$ cat src/rtl/ifetch_ctrl.sv
// Instruction-fetch controller: owns the PC, drives the instruction memory address and fills IF/ID.
// Optional build macro IFETCH_HALT_INSTR_EN makes 32'hFFFF_FFFF a halt marker instead of a normal word.
//
// state | meaning
// RUN   | fetching one word per cycle into IF/ID
// HALT  | PC frozen, IF/ID invalid; only a branch or reset leaves
module ifetch_ctrl #(
    parameter int          NumInst = 64,
    parameter logic [31:0] ResetPC = 32'h0000_0000
) (
    input  logic        clk,
    input  logic        rst,
    input  logic        stall,
    input  logic        branch_taken,
    input  logic [31:0] branch_target,
    output logic [31:0] imem_addr,
    input  logic [31:0] imem_instr,
    output logic [31:0] if_id_instr,
    output logic [31:0] if_id_pc,
    output logic [31:0] if_id_pc4,
    output logic        if_id_valid,
    output logic        halted,
    output logic [31:0] fetch_count
);

    typedef enum logic {RUN = 1'b0, HALT = 1'b1} state_t;

    // 33 bits so the end-of-program compare is unsigned and cannot overflow.
    localparam logic [32:0] PcLimit = 33'(NumInst) << 2;

    state_t      state, state_nxt;
    logic [31:0] pc, pc_nxt;
    logic [31:0] instr_nxt, id_pc_nxt, id_pc4_nxt, count_nxt;
    logic        valid_nxt;
    logic        end_of_prog;
    logic        halt_marker;
    logic [31:0] pc_plus4;
    logic [31:0] redirect_pc;

`ifdef IFETCH_HALT_INSTR_EN
    assign halt_marker = (imem_instr == 32'hFFFF_FFFF);
`else
    assign halt_marker = 1'b0;
`endif

    assign pc_plus4    = pc + 32'd4;
    assign redirect_pc = {branch_target[31:2], 2'b00};
    assign end_of_prog = ({1'b0, pc} >= PcLimit);

    always_ff @(posedge clk) begin
        if (rst) begin
            state       <= RUN;
            pc          <= ResetPC;
            if_id_instr <= '0;
            if_id_pc    <= '0;
            if_id_pc4   <= '0;
            if_id_valid <= 1'b0;
            fetch_count <= '0;
        end else begin
            state       <= state_nxt;
            pc          <= pc_nxt;
            if_id_instr <= instr_nxt;
            if_id_pc    <= id_pc_nxt;
            if_id_pc4   <= id_pc4_nxt;
            if_id_valid <= valid_nxt;
            fetch_count <= count_nxt;
        end
    end

    always_comb begin
        state_nxt  = state;
        pc_nxt     = pc;
        instr_nxt  = if_id_instr;
        id_pc_nxt  = if_id_pc;
        id_pc4_nxt = if_id_pc4;
        valid_nxt  = if_id_valid;
        count_nxt  = fetch_count;
        unique case (state)
            RUN: begin
                if (branch_taken) begin
                    // Squash the wrong-path word; data fields keep their old contents.
                    pc_nxt    = redirect_pc;
                    valid_nxt = 1'b0;
                end else if (stall) begin
                    // Everything holds.
                end else if (end_of_prog || halt_marker) begin
                    state_nxt = HALT;
                    valid_nxt = 1'b0;
                end else begin
                    instr_nxt  = imem_instr;
                    id_pc_nxt  = pc;
                    id_pc4_nxt = pc_plus4;
                    valid_nxt  = 1'b1;
                    pc_nxt     = pc_plus4;
                    count_nxt  = fetch_count + 32'd1;
                end
            end
            HALT: begin
                valid_nxt = 1'b0;
                if (branch_taken) begin
                    pc_nxt    = redirect_pc;
                    state_nxt = RUN;
                end
            end
            default: state_nxt = RUN;
        endcase
    end

    assign imem_addr = pc;
    assign halted    = (state == HALT);

endmodule
$ cat config.mk
export PLATFORM = ihp-sg13g2
export DESIGN_NAME = ifetch_ctrl
export DESIGN_NICKNAME = d
export VERILOG_FILES = /design/src/rtl/ifetch_ctrl.sv
export SDC_FILE = /design/constraint.sdc
export NUM_CORES = 1
export LEC_CHECK = 0
export BUFFER_PORTS_ARGS = -buffer_cell sg13g2_buf_2
export CELL_PAD_IN_SITES_DETAIL_PLACEMENT = 2
export CELL_PAD_IN_SITES_GLOBAL_PLACEMENT = 2
export CORE_AREA = 20 20 213 216
export DETAILED_ROUTE_END_ITERATION = 10
export DIE_AREA = 0 0 233 236
export GPL_TIMING_DRIVEN = 0
export HOLD_SLACK_MARGIN = 0.03
export PLACE_DENSITY_LB_ADDON = 0.2
export SLEW_MARGIN = 10
export SYNTH_ARGS = -nofsm -noshare
export SYNTH_HDL_FRONTEND = slang
export SYNTH_SLANG_ARGS = --single-unit
$ cat constraint.sdc
create_clock -name clk -period 2.05 [get_ports clk]
set_clock_uncertainty 0.15 [all_clocks]
set_input_delay 0.1025 -clock clk [delete_from_list [all_inputs] [get_ports clk]]
set_output_delay 0.1025 -clock clk [all_outputs]
set_load 0.005 [all_outputs]
* Word-level counts from Yosys, hierarchy flattened
Index checks and enable logic that the tools add are counted.
Cells by class: bitwise gates (word level) 4, reductions and logical operators 2, add/sub/neg operators 2, order comparisons 1, muxes and demuxes 14, equal/unequal tests 3
Operators with widths (count):
- 32-bit two-way mux | 4
- 32-bit one-hot mux with 2 select lines | 1
- 32-bit by 1-bit adder with 32-bit output, second input constant | 1
- 32-bit by 3-bit adder with 32-bit output, second input constant | 1
- 32-bit by 9-bit greater-or-equal comparator with 1-bit output, second input constant | 1
- 1-bit two-way mux | 7
- 3-bit inequality test, second input constant | 2
- 1-bit inverter | 4
- 1-bit one-hot mux with 2 select lines | 2
- 4-bit AND reduction | 1
- 3-bit AND reduction | 1
- 2-bit inequality test, second input constant | 1
Storage, ports and cells: input bits 68, flip-flop bits (word level) 162, output and inout port bits 162, logic and storage cells 33

* Longest topological paths before layout
Gate-level depths: netlist (run 1).
depth after elaboration 5, depth in mapped cells 9, mapped depth without buffers 5

* Worst setup path before layout (run 1)
No wires, ideal clock.
path kind register -> register, start register pc[25] (netlist: imem_addr[25]), end register fetch_count[26], library setup time 0.122 ns, cell stages (with the launch flop) 8, setup slack 0.551 ns, arrival 1.227 ns, period minus slack after synthesis 1.499 ns, required time 1.778 ns, path buffers 2, cells stage by stage dfrbpq_1 -> nor4_1 -> nand4_1 -> buf_4 -> or2_1 -> buf_4 -> nor4_1 -> mux2_1
Between the ends: word-level cells in the longest chain between the ends 3
RTL lines:
- start: declaration | RTL line 32 | logic [31:0] pc, pc_nxt;
- start signal: assignment | RTL line 53 | pc <= ResetPC;
- start signal: assignment | RTL line 61 | pc <= pc_nxt;
- 32-bit by 9-bit greater-or-equal comparator with 1-bit output | RTL line 48 | assign end_of_prog = ({1'b0, pc} >= PcLimit);
- 1-bit inverter (no source line)
- 4-bit AND reduction (no source line)
- end signal: assignment | RTL line 66 | fetch_count <= count_nxt;
- end: declaration | RTL line 23 | output logic [31:0] fetch_count
Every way passes these cells. A chain may end at the register's enable or synchronous reset.

* Worst setup path after layout (run 1)
start register pc[31] (netlist: imem_addr[31]), end register fetch_count[25]
Same word-level chain as after synthesis.

==> out/results.txt, run 1 <==
WL per Instance = 30.65 um
Crit-path most repeated cell = buf_4
Hold path cells = 3
Vias per inst = 5.098
Min cycle time layout = 1.933 ns
Final hold slack = 0.009783 ns
Ant diodes = 0
TritonCTS clock tree = built
Worst Setup End Kind = flop
Flop pwr share = 0.525
CP bufs+invs = 6
CTS clk-pin slew, worst paths = 0.03 ns
Setup violators final = 0
Worst-case clock buffer depth = 3
Setup TNS = 0 ns
Reg2Reg Depth = 11
CP arrival = 2.04 ns
Nets = 1,306
Max-slew violations = 0
Die Ht = 236 um
Share of the synthesized area in the top cell type = 0.6109
Dominant cell type by area after synthesis = dfrbpq_1
Worst-Margin Slew = 0.4123 ns
Clock network fraction of total power = 0.428
First-pass DRT Iterations = 4
Tapcell count = 0
Initial Util = 0.3371
Max rail drop VDD = 16.21 mV
Setup crit start kind = flop
First-pass GRT wire length = 56,290 um
Final Util = 0.5084
Core ar. = 37,110 um^2
Chip Width = 233 um
Number of global-route vias before repair = 7,162
Root Driver = buf_8
Worst path max stage delay = 0.21 ns
Layout area overhead = 50.79%
Final GP Congestion = 0.5758
Crit Path Category = reg2reg
WP depth = 11
CTS buffer count = 49
Switching Fraction = 0.1639
Largest net degree at the start of global routing = 17
Post-DRT Antenna Nets = 0
Syn Area/Cell = 18.26 um^2
Post-synthesis sequential area ratio = 0.6109
DIE AREA = 54,990 um^2
Ports = 230
Critical-path top delay cell = mux2_1
Slew HR = 0.8356
Clock Latency Late Sink = 0.37 ns
Initial DRC count = 233
CTS H-Tree Depth = 5
Period utilisation layout = 0.9430
Share of layout cells above drive strength 1 = 0.2500
Rows = 51
Total grt overflow = 0
Synth Warn # = 1
Internal power = 6.667 mW
Status = complete, but fails checks
Leakage dissipation = 1242 nW
Final hold violation count = 0
Critical Path RT = 2.15 ns
Crit path cell chain = nor4_1 -> nand4_1 -> buf_4 -> buf_1 -> buf_4 -> buf_2 -> or2_1 -> buf_4 -> buf_1 -> nor3_1 -> mux2_1
Final WL = 38,000 um
Max Fclk = 0.5173 GHz
Crit Path Max Fanout = 8
Pwr/cell area = 422.8 nW/um^2
Synthesized instance count = 685
Switching power = 1.307 mW
Failing checks = fanout limit
Routed via count = 6,322
PortBufs = 218
# clock sinks = 156
Initial antenna violation count = 0
Crit-path leading delay family = simple AND/OR/NAND/NOR gates
Yosys cell types = 33
Max capacitance violation total = 0
Logic pwr share = 0.047
Reg2reg setup slack = 0.12 ns
Seq cells post-synth = 156
Pwr Total = 7.976 mW
DP Wirelength = 27,310 um
Ranking of synthesized cells by area = dfrbpq_1 (61%), nand2_1 (8.2%), a21oi_1 (6.0%)
Cell Area, Synth = 12,510 um^2
DRC = 0
Max-fanout violation count = 1
Hold Path Class = in2reg
Overall routing resource usage = 0.09154
-- synthesized netlist by cell type --
cell type,n
nand4_1,8
a221oi_1,1
nor2_2,2
tiehi,1
nor4_1,10
or3_1,14
tielo,1
nor2b_1,14
nand2_1,142
buf_1,33
nor2_1,29
nor3_1,17
buf_4,12
a21oi_2,2
or4_1,5
a21o_1,1
and3_1,3
and2_1,52
o21ai_1,28
a21oi_1,83
inv_1,13
nand2b_1,1
or2_1,2
nand3_1,9
mux2_1,13
buf_8,2
nand2_2,1
and4_1,9
dfrbpq_1,156
nand3b_1,2
xnor2_1,9
nor4_2,2
buf_2,8
-- final timing paths --
kind / from / to
max: imem_addr[31]$_SDFFE_PP0P_ / fetch_count[25]$_SDFFE_PP0P_
min: rst / fetch_count[13]$_SDFFE_PP0P_
max reg2reg: imem_addr[31]$_SDFFE_PP0P_ / fetch_count[25]$_SDFFE_PP0P_
min reg2reg: if_id_pc[19]$_SDFFE_PP0P_ / if_id_pc[19]$_SDFFE_PP0P_
-- cell type report --
cell class	count	area, um^2
tie	162	1176
inverter	13	70.76
timing repair buffer	342	3605
fill	2336	18240
clock buffer	49	1504
sequential	156	7642
multi-input combinational	459	4311
clock inverter	4	21.77
buffer	55	533.4
-- worst reg2reg max path, stage by stage, from the launching register on --
cell      delay [ns]
dfrbpq_1        0.20
nor4_1          0.17
nand4_1         0.15
buf_4           0.12
buf_1           0.07
buf_4           0.08
buf_2           0.13
or2_1           0.14
buf_4           0.08
buf_1           0.15
nor3_1          0.17
mux2_1          0.21
-- cell usage in the layout (no fill, tap or decap), drive strengths merged, types with 13 or more instances in the layout --
cell and count:
nand2 143, nor2 31, nor2b 14, inv 17, mux2 13, dfrbpq 156, buf 368, and2 52
a21oi 85, or3 14, tiehi 156, dlygate4sd3 78, nor3 17, o21ai 28
-- metrics by stage --
stage,instances,area (um^2),setup slack (ns)
after detailed placement,1102,15930,-0.3432
final,1240,18860,0.1168
after CTS,1237,18800,0.01553
after floorplan,845,13670,0.5509
after global routing,1240,18860,-0.02274
after global placement,1063,15650,0.06142
-- registers in the layout, summed over array words and instances (netlist names) --
signal	flops
halted	1
if_id_instr	32
fetch_count	32
if_id_pc4	30
imem_addr	30
if_id_valid	1
if_id_pc	30
-- cell families after synthesis --
family,synth area share
compound gates,0.08499
xor+xnor,0.01044
buf+inv,0.04830
flops,0.6109
mux,0.01885
other cells,0.001160
simple gates,0.2254
-- routing by layer --
metal   up-vias  wire [um]  track usage
Metal1     3364          -            -
Metal2     2927      21820       0.2414
Metal3       31      16060       0.1370
Metal4        0        121            0
Metal5        -          0            0
-- power groups by stage --
| stage | sequential, mW | clock [mW] | combinational (mW) |
|---|---|---|---|
| 6_report | 4.19 | 3.42 | 0.373 |
| 5_1_grt | 4.19 | 3.60 | 0.412 |
| 4_1_cts | 4.18 | 3.45 | 0.356 |
| 3_5_place_dp | 4.22 | 0 | 0.256 |
| 3_3_place_gp | 4.22 | 0 | 0.239 |
| 2_1_floorplan | 4.21 | 0 | 0.126 |
-- repair_timing --
| item | in CTS | in global routing |
|---|---|---|
| setup buffers | 4 | 3 |
| resized for setup | 4 | 9 |
| endpoints found under the setup margin | 95 | 48 |
| hold buffers | 78 | 0 |
| pin swaps | 2 | 4 |
| gates cloned | 0 | 0 |
| endpoints found under the hold margin | 64 | 0 |
No activity file was read; power rests on OpenSTA's default activity.
==> run 2: changes to the inputs <==
CORE_AREA = 30 30 223 226   (was 20 20 213 216)
DIE_AREA = 0 0 253 256   (was 0 0 233 236)
clock period = 2.1 ns   (was 2.05 ns; I/O delays follow)
==> out/results.txt, run 2 (synthesis results as in run 1) <==
Status = complete, but fails checks (unchanged)
Failing checks = fanout limit (unchanged)
Min cycle time layout = 1.987 ns (was 1.933 ns)
Critical Path RT = 2.20 ns (was 2.15 ns)
Die Ht = 256 um (was 236 um)
DIE AREA = 64,770 um^2 (was 54,990 um^2)
WL per Instance = 32.87 um (was 30.65 um)
Max rail drop VDD = 28.85 mV (was 16.21 mV)
Leakage dissipation = 1246 nW (was 1242 nW)
Pwr/cell area = 413.6 nW/um^2 (was 422.8 nW/um^2)
Max capacitance violation total = 0 (unchanged)
CTS clk-pin slew, worst paths = 0.03 ns (about the same)
Crit path cell chain = nor4_1 -> nand4_1 -> buf_2 -> buf_4 -> buf_4 -> buf_2 -> or2_1 -> buf_4 -> buf_1 -> nor3_1 -> mux2_1 (was nor4_1 -> nand4_1 -> buf_4 -> buf_1 -> buf_4 -> buf_2 -> or2_1 -> buf_4 -> buf_1 -> nor3_1 -> mux2_1)
Ant diodes = 0 (unchanged)
Critical-path top delay cell = mux2_1 (unchanged)
Number of global-route vias before repair = 7,165 (was 7,162)
Reg2Reg Depth = 11 (unchanged)
CP bufs+invs = 6 (unchanged)
Final hold violation count = 0 (unchanged)
Worst Setup End Kind = flop (unchanged)
Final WL = 40,760 um (was 38,000 um)
Hold Path Class = reg2reg (was in2reg)
Tapcell count = 0 (unchanged)
Setup violators final = 0 (unchanged)
Ports = 230 (unchanged)
Setup crit end = fetch_count[23]$_SDFFE_PP0P_ (was fetch_count[25]$_SDFFE_PP0P_)
Period utilisation layout = 0.9463 (was 0.9430)
Fillers = 2,335 (was 2,336)
Crit Path Max Fanout = 8 (unchanged)
Crit-path most repeated cell = buf_4 (unchanged)
Reg2reg setup slack = 0.11 ns (was 0.12 ns)
Most frequent cells in the layout = buf_2 (231), dfrbpq_1 (156), tiehi (156) (was buf_2 (233), dfrbpq_1 (156), tiehi (156))
Slew HR = 0.8110 (was 0.8356)
Initial Util = 0.3371 (unchanged)
Share of layout cells above drive strength 1 = 0.2476 (was 0.2500)
Total grt overflow = 0 (unchanged)
Worst-Margin Slew = 0.4740 ns (was 0.4123 ns)
WP depth = 11 (unchanged)
Initial antenna violation count = 0 (unchanged)
TritonCTS clock tree = built (unchanged)
PortBufs = 218 (unchanged)
DP Wirelength = 29,210 um (was 27,310 um)
Hold path cells = 1 (was 3)
Post-DRT Antenna Nets = 0 (unchanged)
Rows = 51 (unchanged)
Layout area overhead = 50.56% (was 50.79%)
Initial DRC count = 235 (was 233)
GRT busiest layer = Metal2 (unchanged)
Chip Width = 253 um (was 233 um)
Worst path max stage delay = 0.21 ns (about the same)
Vias per inst = 5.131 (was 5.098)
Final setup margin = 0.1128 ns (was 0.1168 ns)
Top Registers = fetch_count x32, if_id_instr x32 (unchanged)
Largest net degree at the start of global routing = 17 (unchanged)
RSZ-0062 raised after global routing = no
CP arrival = 2.08 ns (was 2.04 ns)
CTS H-Tree Depth = 5 (unchanged)
Max-slew violations = 0 (unchanged)
Worst-case clock buffer depth = 3 (unchanged)
Setup crit start kind = flop (unchanged)
CTS buffer count = 49 (unchanged)
Pre-CTS WS = -0.2952 ns (was -0.3432 ns)
Clock Latency Late Sink = 0.37 ns (about the same)
Final Instance Count excl. Fillers = 1,240 (unchanged)
Launch point of the worst path = imem_addr[31]$_SDFFE_PP0P_ (unchanged)
Core ar. = 37,110 um^2 (unchanged)
Crit-path leading delay family = simple AND/OR/NAND/NOR gates (unchanged)
DP Cell Count = 1,102 (unchanged)
Metal4 usage = 0 (unchanged)
Max-fanout violation count = 1 (unchanged)
# clock sinks = 156 (unchanged)
First-pass DRT Iterations = 4 (unchanged)
First-pass GRT wire length = 58,670 um (was 56,290 um)
FF-to-FF End = fetch_count[23]$_SDFFE_PP0P_ (was fetch_count[25]$_SDFFE_PP0P_)
Overall routing resource usage = 0.08155 (was 0.09154)
Nets = 1,306 (unchanged)
Routed via count = 6,363 (was 6,322)
DRC = 0 (unchanged)
Max Fclk = 0.5032 GHz (was 0.5173 GHz)
GR Util Metal2 = 0.2114 (was 0.2414)
RR Startpoint = imem_addr[31]$_SDFFE_PP0P_ (unchanged)
Crit Path Category = reg2reg (unchanged)
Setup TNS = 0 ns (unchanged)
Most common cell after layout, fill and taps aside = buf_2 (unchanged)
Grt Metal3 use = 0.1245 (was 0.1370)
Root Driver = buf_8 (unchanged)
Final GP Congestion = 0.5782 (was 0.5758)
-- run 2: changes by cell type in the layout (fill, tap and decap cells not counted), sizes merged --
| cell | change |
|---|---|
| buf | +2 |
| dlygate4sd3 | -2 |
-- run 2: cell type report --
| class | count | area, um^2 | area share |
|---|---|---|---|
| plain buffers | 55 | 533.4 | 0.02832 |
| clock buffers | 49 | 1504 | 0.07986 |
| clock inverters | 4 | 21.77 | 0.001156 |
| inverters | 13 | 70.76 | 0.003757 |
| multi-input cells | 459 | 4304 | 0.2285 |
| flip-flops and latches | 156 | 7642 | 0.4057 |
| tie cells | 162 | 1176 | 0.06242 |
| repair buffers | 342 | 3583 | 0.1903 |
-- run 2: per-stage QoR --
stage | instance area (um^2) | power (mW) | hold slack, ns | util
2_1_floorplan | 13670 | 4.236 | 0.06076 | -
3_3_place_gp | 15650 | 4.352 | 0.1128 | 0.4217
3_5_place_dp | 15930 | 4.369 | 0.1137 | 0.4294
4_1_cts | 18760 | 7.800 | 0.1067 | 0.5056
5_1_grt | 18840 | 8.024 | 0.1230 | 0.5076
6_report | 18840 | 7.791 | 0.1188 | 0.5076
-- run 2: repair_timing --
action / in CTS / in global routing
pin swaps: 2 / 3
endpoints found under the hold margin: 66 / 0
hold buffers: 76 / 0
setup buffers: 4 / 5
gates resized for setup: 3 / 5
endpoints found under the setup margin: 93 / 32
-- run 2: per-layer routing --
| metal | routed length, um | vias to the layer above |
|---|---|---|
| Metal1 | - | 3365 |
| Metal2 | 23270 | 2957 |
| Metal3 | 17270 | 41 |
| Metal4 | 220 | 0 |
| Metal5 | 0 | - |
-- run 2: power breakdown --
group          switching [mW]  internal [mW]
Combinational           0.190          0.179
Clock                    1.07           2.26
Sequential             0.0225           4.06
-- run 2: worst min-delay path by stage --
| stage | end | from | slack, ns |
|---|---|---|---|
| after floorplan | if_id_instr[0]$_SDFFE_PP0P_ | imem_instr[0] | 0.06 |
| after global placement | if_id_pc[21]$_SDFFE_PP0P_ | if_id_pc[21]$_SDFFE_PP0P_ | 0.11 |
| after detailed placement | if_id_pc[28]$_SDFFE_PP0P_ | if_id_pc[28]$_SDFFE_PP0P_ | 0.11 |
| after CTS | if_id_instr[9]$_SDFFE_PP0P_ | imem_instr[9] | 0.11 |
| after global routing | if_id_instr[0]$_SDFFE_PP0P_ | imem_instr[0] | 0.12 |
| final | if_id_pc[17]$_SDFFE_PP0P_ | if_id_pc[17]$_SDFFE_PP0P_ | 0.12 |
-- run 2: worst register-to-register path, stage by stage (launching register included) --
cell      delay (ns)
dfrbpq_1        0.19
nor4_1          0.20
nand4_1         0.15
buf_2           0.13
buf_4           0.09
buf_4           0.07
buf_2           0.13
or2_1           0.14
buf_4           0.08
buf_1           0.16
nor3_1          0.17
mux2_1          0.21
==> run 3: changes to the inputs <==
CORE_AREA = 30 30 232 235   (was 30 30 223 226)
DIE_AREA = 0 0 262 265   (was 0 0 253 256)
clock period = 1.65 ns   (was 2.1 ns; I/O delays follow)
==> out/results.txt, run 3 (synthesis results as in run 1) <==
Clock Latency Late Sink = 0.37 ns (about the same)
Hold Path Class = in2reg (was reg2reg)
Placed Area = 15,930 um^2 (unchanged)
Max rail drop VDD = 6.588 mV (was 28.85 mV)
Nets = 1,345 (was 1,306)
Setup crit end = if_id_pc4[27]$_SDFFE_PP0P_ (was fetch_count[23]$_SDFFE_PP0P_)
DRC = 0 (unchanged)
Routed via count = 6,546 (was 6,363)
DIE AREA = 69,430 um^2 (was 64,770 um^2)
Metal3 WL post-DR = 18,040 um (was 17,270 um)
Min cycle time layout = 1.735 ns (was 1.987 ns)
CTS buffer count = 49 (unchanged)
Setup violators final = 89 (was 0)
Vias per inst = 5.118 (was 5.131)
Post-DRT Antenna Nets = 0 (unchanged)
CTS H-Tree Depth = 5 (unchanged)
Pwr Total = 10.01 mW (was 7.791 mW)
Share of layout cells above drive strength 1 = 0.3550 (was 0.2476)
# clock sinks = 156 (unchanged)
DP Wirelength = 30,280 um (was 29,210 um)
Top Registers = fetch_count x32, if_id_instr x32 (unchanged)
Launch point of the worst path = imem_addr[13]$_SDFFE_PP0P_ (was imem_addr[31]$_SDFFE_PP0P_)
Worst-case clock buffer depth = 3 (unchanged)
Crit Path Category = reg2reg (unchanged)
Worst Setup End Kind = flop (unchanged)
Metal2 Wirelength = 24,350 um (was 23,270 um)
Max Fclk = 0.5765 GHz (was 0.5032 GHz)
Area of the multi-input gates = 4806 um^2 (was 4304 um^2)
Most common cell after layout, fill and taps aside = buf_2 (unchanged)
RSZ-0062 raised after global routing = yes (was no)
Crit Path Max Fanout = 8 (unchanged)
RR Startpoint = imem_addr[13]$_SDFFE_PP0P_ (was imem_addr[31]$_SDFFE_PP0P_)
Initial DRC count = 284 (was 235)
First-pass GRT wire length = 60,530 um (was 58,670 um)
Setup crit start kind = flop (unchanged)
Final hold violation count = 0 (unchanged)
CP arrival = 1.84 ns (was 2.08 ns)
Layout area overhead = 66.76% (was 50.56%)
Initial antenna violation count = 0 (unchanged)
Max-slew violations = 0 (unchanged)
Leakage dissipation = 1411 nW (was 1246 nW)
Period utilisation layout = 1.051 (was 0.9463)
Failing checks = fanout limit, setup timing (was fanout limit)
Ant diodes = 0 (unchanged)
Chip Width = 262 um (was 253 um)
Final setup margin = -0.08475 ns (was 0.1128 ns)
Sequential cell area = 7659 um^2 (was 7642 um^2)
Root Driver = buf_8 (unchanged)
TritonCTS clock tree = built (unchanged)
Reg2reg setup slack = -0.08 ns (was 0.11 ns)
Final WL = 42,530 um (was 40,760 um)
Rows = 54 (was 51)
Number of global-route vias before repair = 7,446 (was 7,165)
Fillers = 2,538 (was 2,335)
Slew HR = 0.8850 (was 0.8110)
Final GP Congestion = 0.5753 (was 0.5782)
Critical Path RT = 1.76 ns (was 2.20 ns)
First-pass DRT Iterations = 4 (unchanged)
CTS clk-pin slew, worst paths = 0.03 ns (about the same)
PortBufs = 218 (unchanged)
Worst-Margin Slew = 0.2883 ns (was 0.4740 ns)
Pre-CTS WS = -0.8767 ns (was -0.2952 ns)
Max capacitance violation total = 0 (unchanged)
Tapcell count = 0 (unchanged)
Die Ht = 265 um (was 256 um)
Status = complete, but fails checks (unchanged)
Core ar. = 41,150 um^2 (was 37,110 um^2)
Ports = 230 (unchanged)
FF-to-FF End = if_id_pc4[27]$_SDFFE_PP0P_ (was fetch_count[23]$_SDFFE_PP0P_)
Max-fanout violation count = 1 (unchanged)
Overall routing resource usage = 0.07859 (was 0.08155)
Total grt overflow = 0 (unchanged)
Finished Cell Area = 20,860 um^2 (was 18,840 um^2)
Initial Util = 0.3040 (was 0.3371)
Largest net degree at the start of global routing = 17 (unchanged)
Pwr/cell area = 479.6 nW/um^2 (was 413.6 nW/um^2)
Reg2Reg Depth = 12 (was 11)
Metal4 Routed Length = 129 um (was 220 um)
WL per Instance = 33.25 um (was 32.87 um)
Most frequent cells in the layout = buf_2 (231), tiehi (156), dfrbpq_1 (147) (was buf_2 (231), dfrbpq_1 (156), tiehi (156))
[run 3: per-stage QoR]
| stage | util | setup TNS [ns] | hold slack, ns | cells |
|---|---|---|---|---|
| floorplan | - | 0 | 0.03826 | 845 |
| global placement | 0.3803 | -28.55 | 0.1038 | 1063 |
| detailed placement | 0.3872 | -74.56 | 0.1109 | 1102 |
| CTS | 0.4782 | -0.9552 | 0.04782 | 1259 |
| global route | 0.5070 | -16.06 | 0.07623 | 1279 |
| finish | 0.5070 | -2.867 | 0.06695 | 1279 |
[run 3: layer usage]
metal | up-vias | share of wire | track usage
Metal1 | 3442 | - | -
Metal2 | 3083 | 0.57 | 0.2018
Metal3 | 21 | 0.42 | 0.1215
Metal4 | 0 | 0.0030 | 0
Metal5 | - | 0 | 0
[run 3: worst min-delay path by stage]
stage	from	endpoint	slack, ns	depth (start not counted)
after floorplan	imem_instr[0]	if_id_instr[0]$_SDFFE_PP0P_	0.04	2
after global placement	imem_instr[23]	if_id_instr[23]$_SDFFE_PP0P_	0.10	3
after detailed placement	imem_instr[10]	if_id_instr[10]$_SDFFE_PP0P_	0.11	3
after CTS	branch_taken	if_id_valid$_SDFFE_PP0P_	0.05	6
after global routing	branch_taken	if_id_valid$_SDFFE_PP0P_	0.08	6
final	branch_taken	if_id_valid$_SDFFE_PP0P_	0.07	6
[run 3: final cells by class]
class / instances / area share
repair buffers: 387 / 0.2307
plain buffers: 49 / 0.03888
clock buffers: 49 / 0.07210
multi-input cells: 459 / 0.2304
flip-flops and latches: 156 / 0.3671
inverters: 13 / 0.003392
tie cells: 162 / 0.05636
clock inverters: 4 / 0.001044
[run 3: where the power goes]
group	switching [mW]	internal (mW)
Clock	1.34	2.88
Combinational	0.271	0.309
Sequential	0.0284	5.18
[run 3: critical path, cell delays in order, from the launching register on]
cell      delay [ns]
dfrbpq_1        0.20
nor4_2          0.23
nand4_1         0.20
buf_2           0.14
nor2_2          0.09
buf_8           0.09
buf_16          0.07
nor2_2          0.04
buf_8           0.10
buf_16          0.08
buf_16          0.08
buf_16          0.07
and2_1          0.08
[run 3: repair_timing]
item / CTS / global route
setup endpoints to repair: 133 / 126
hold buffers: 76 / 0
pin swaps: 21 / 71
endpoints found under the hold margin: 65 / 0
setup buffers: 33 / 27
gates resized for setup: 94 / 153
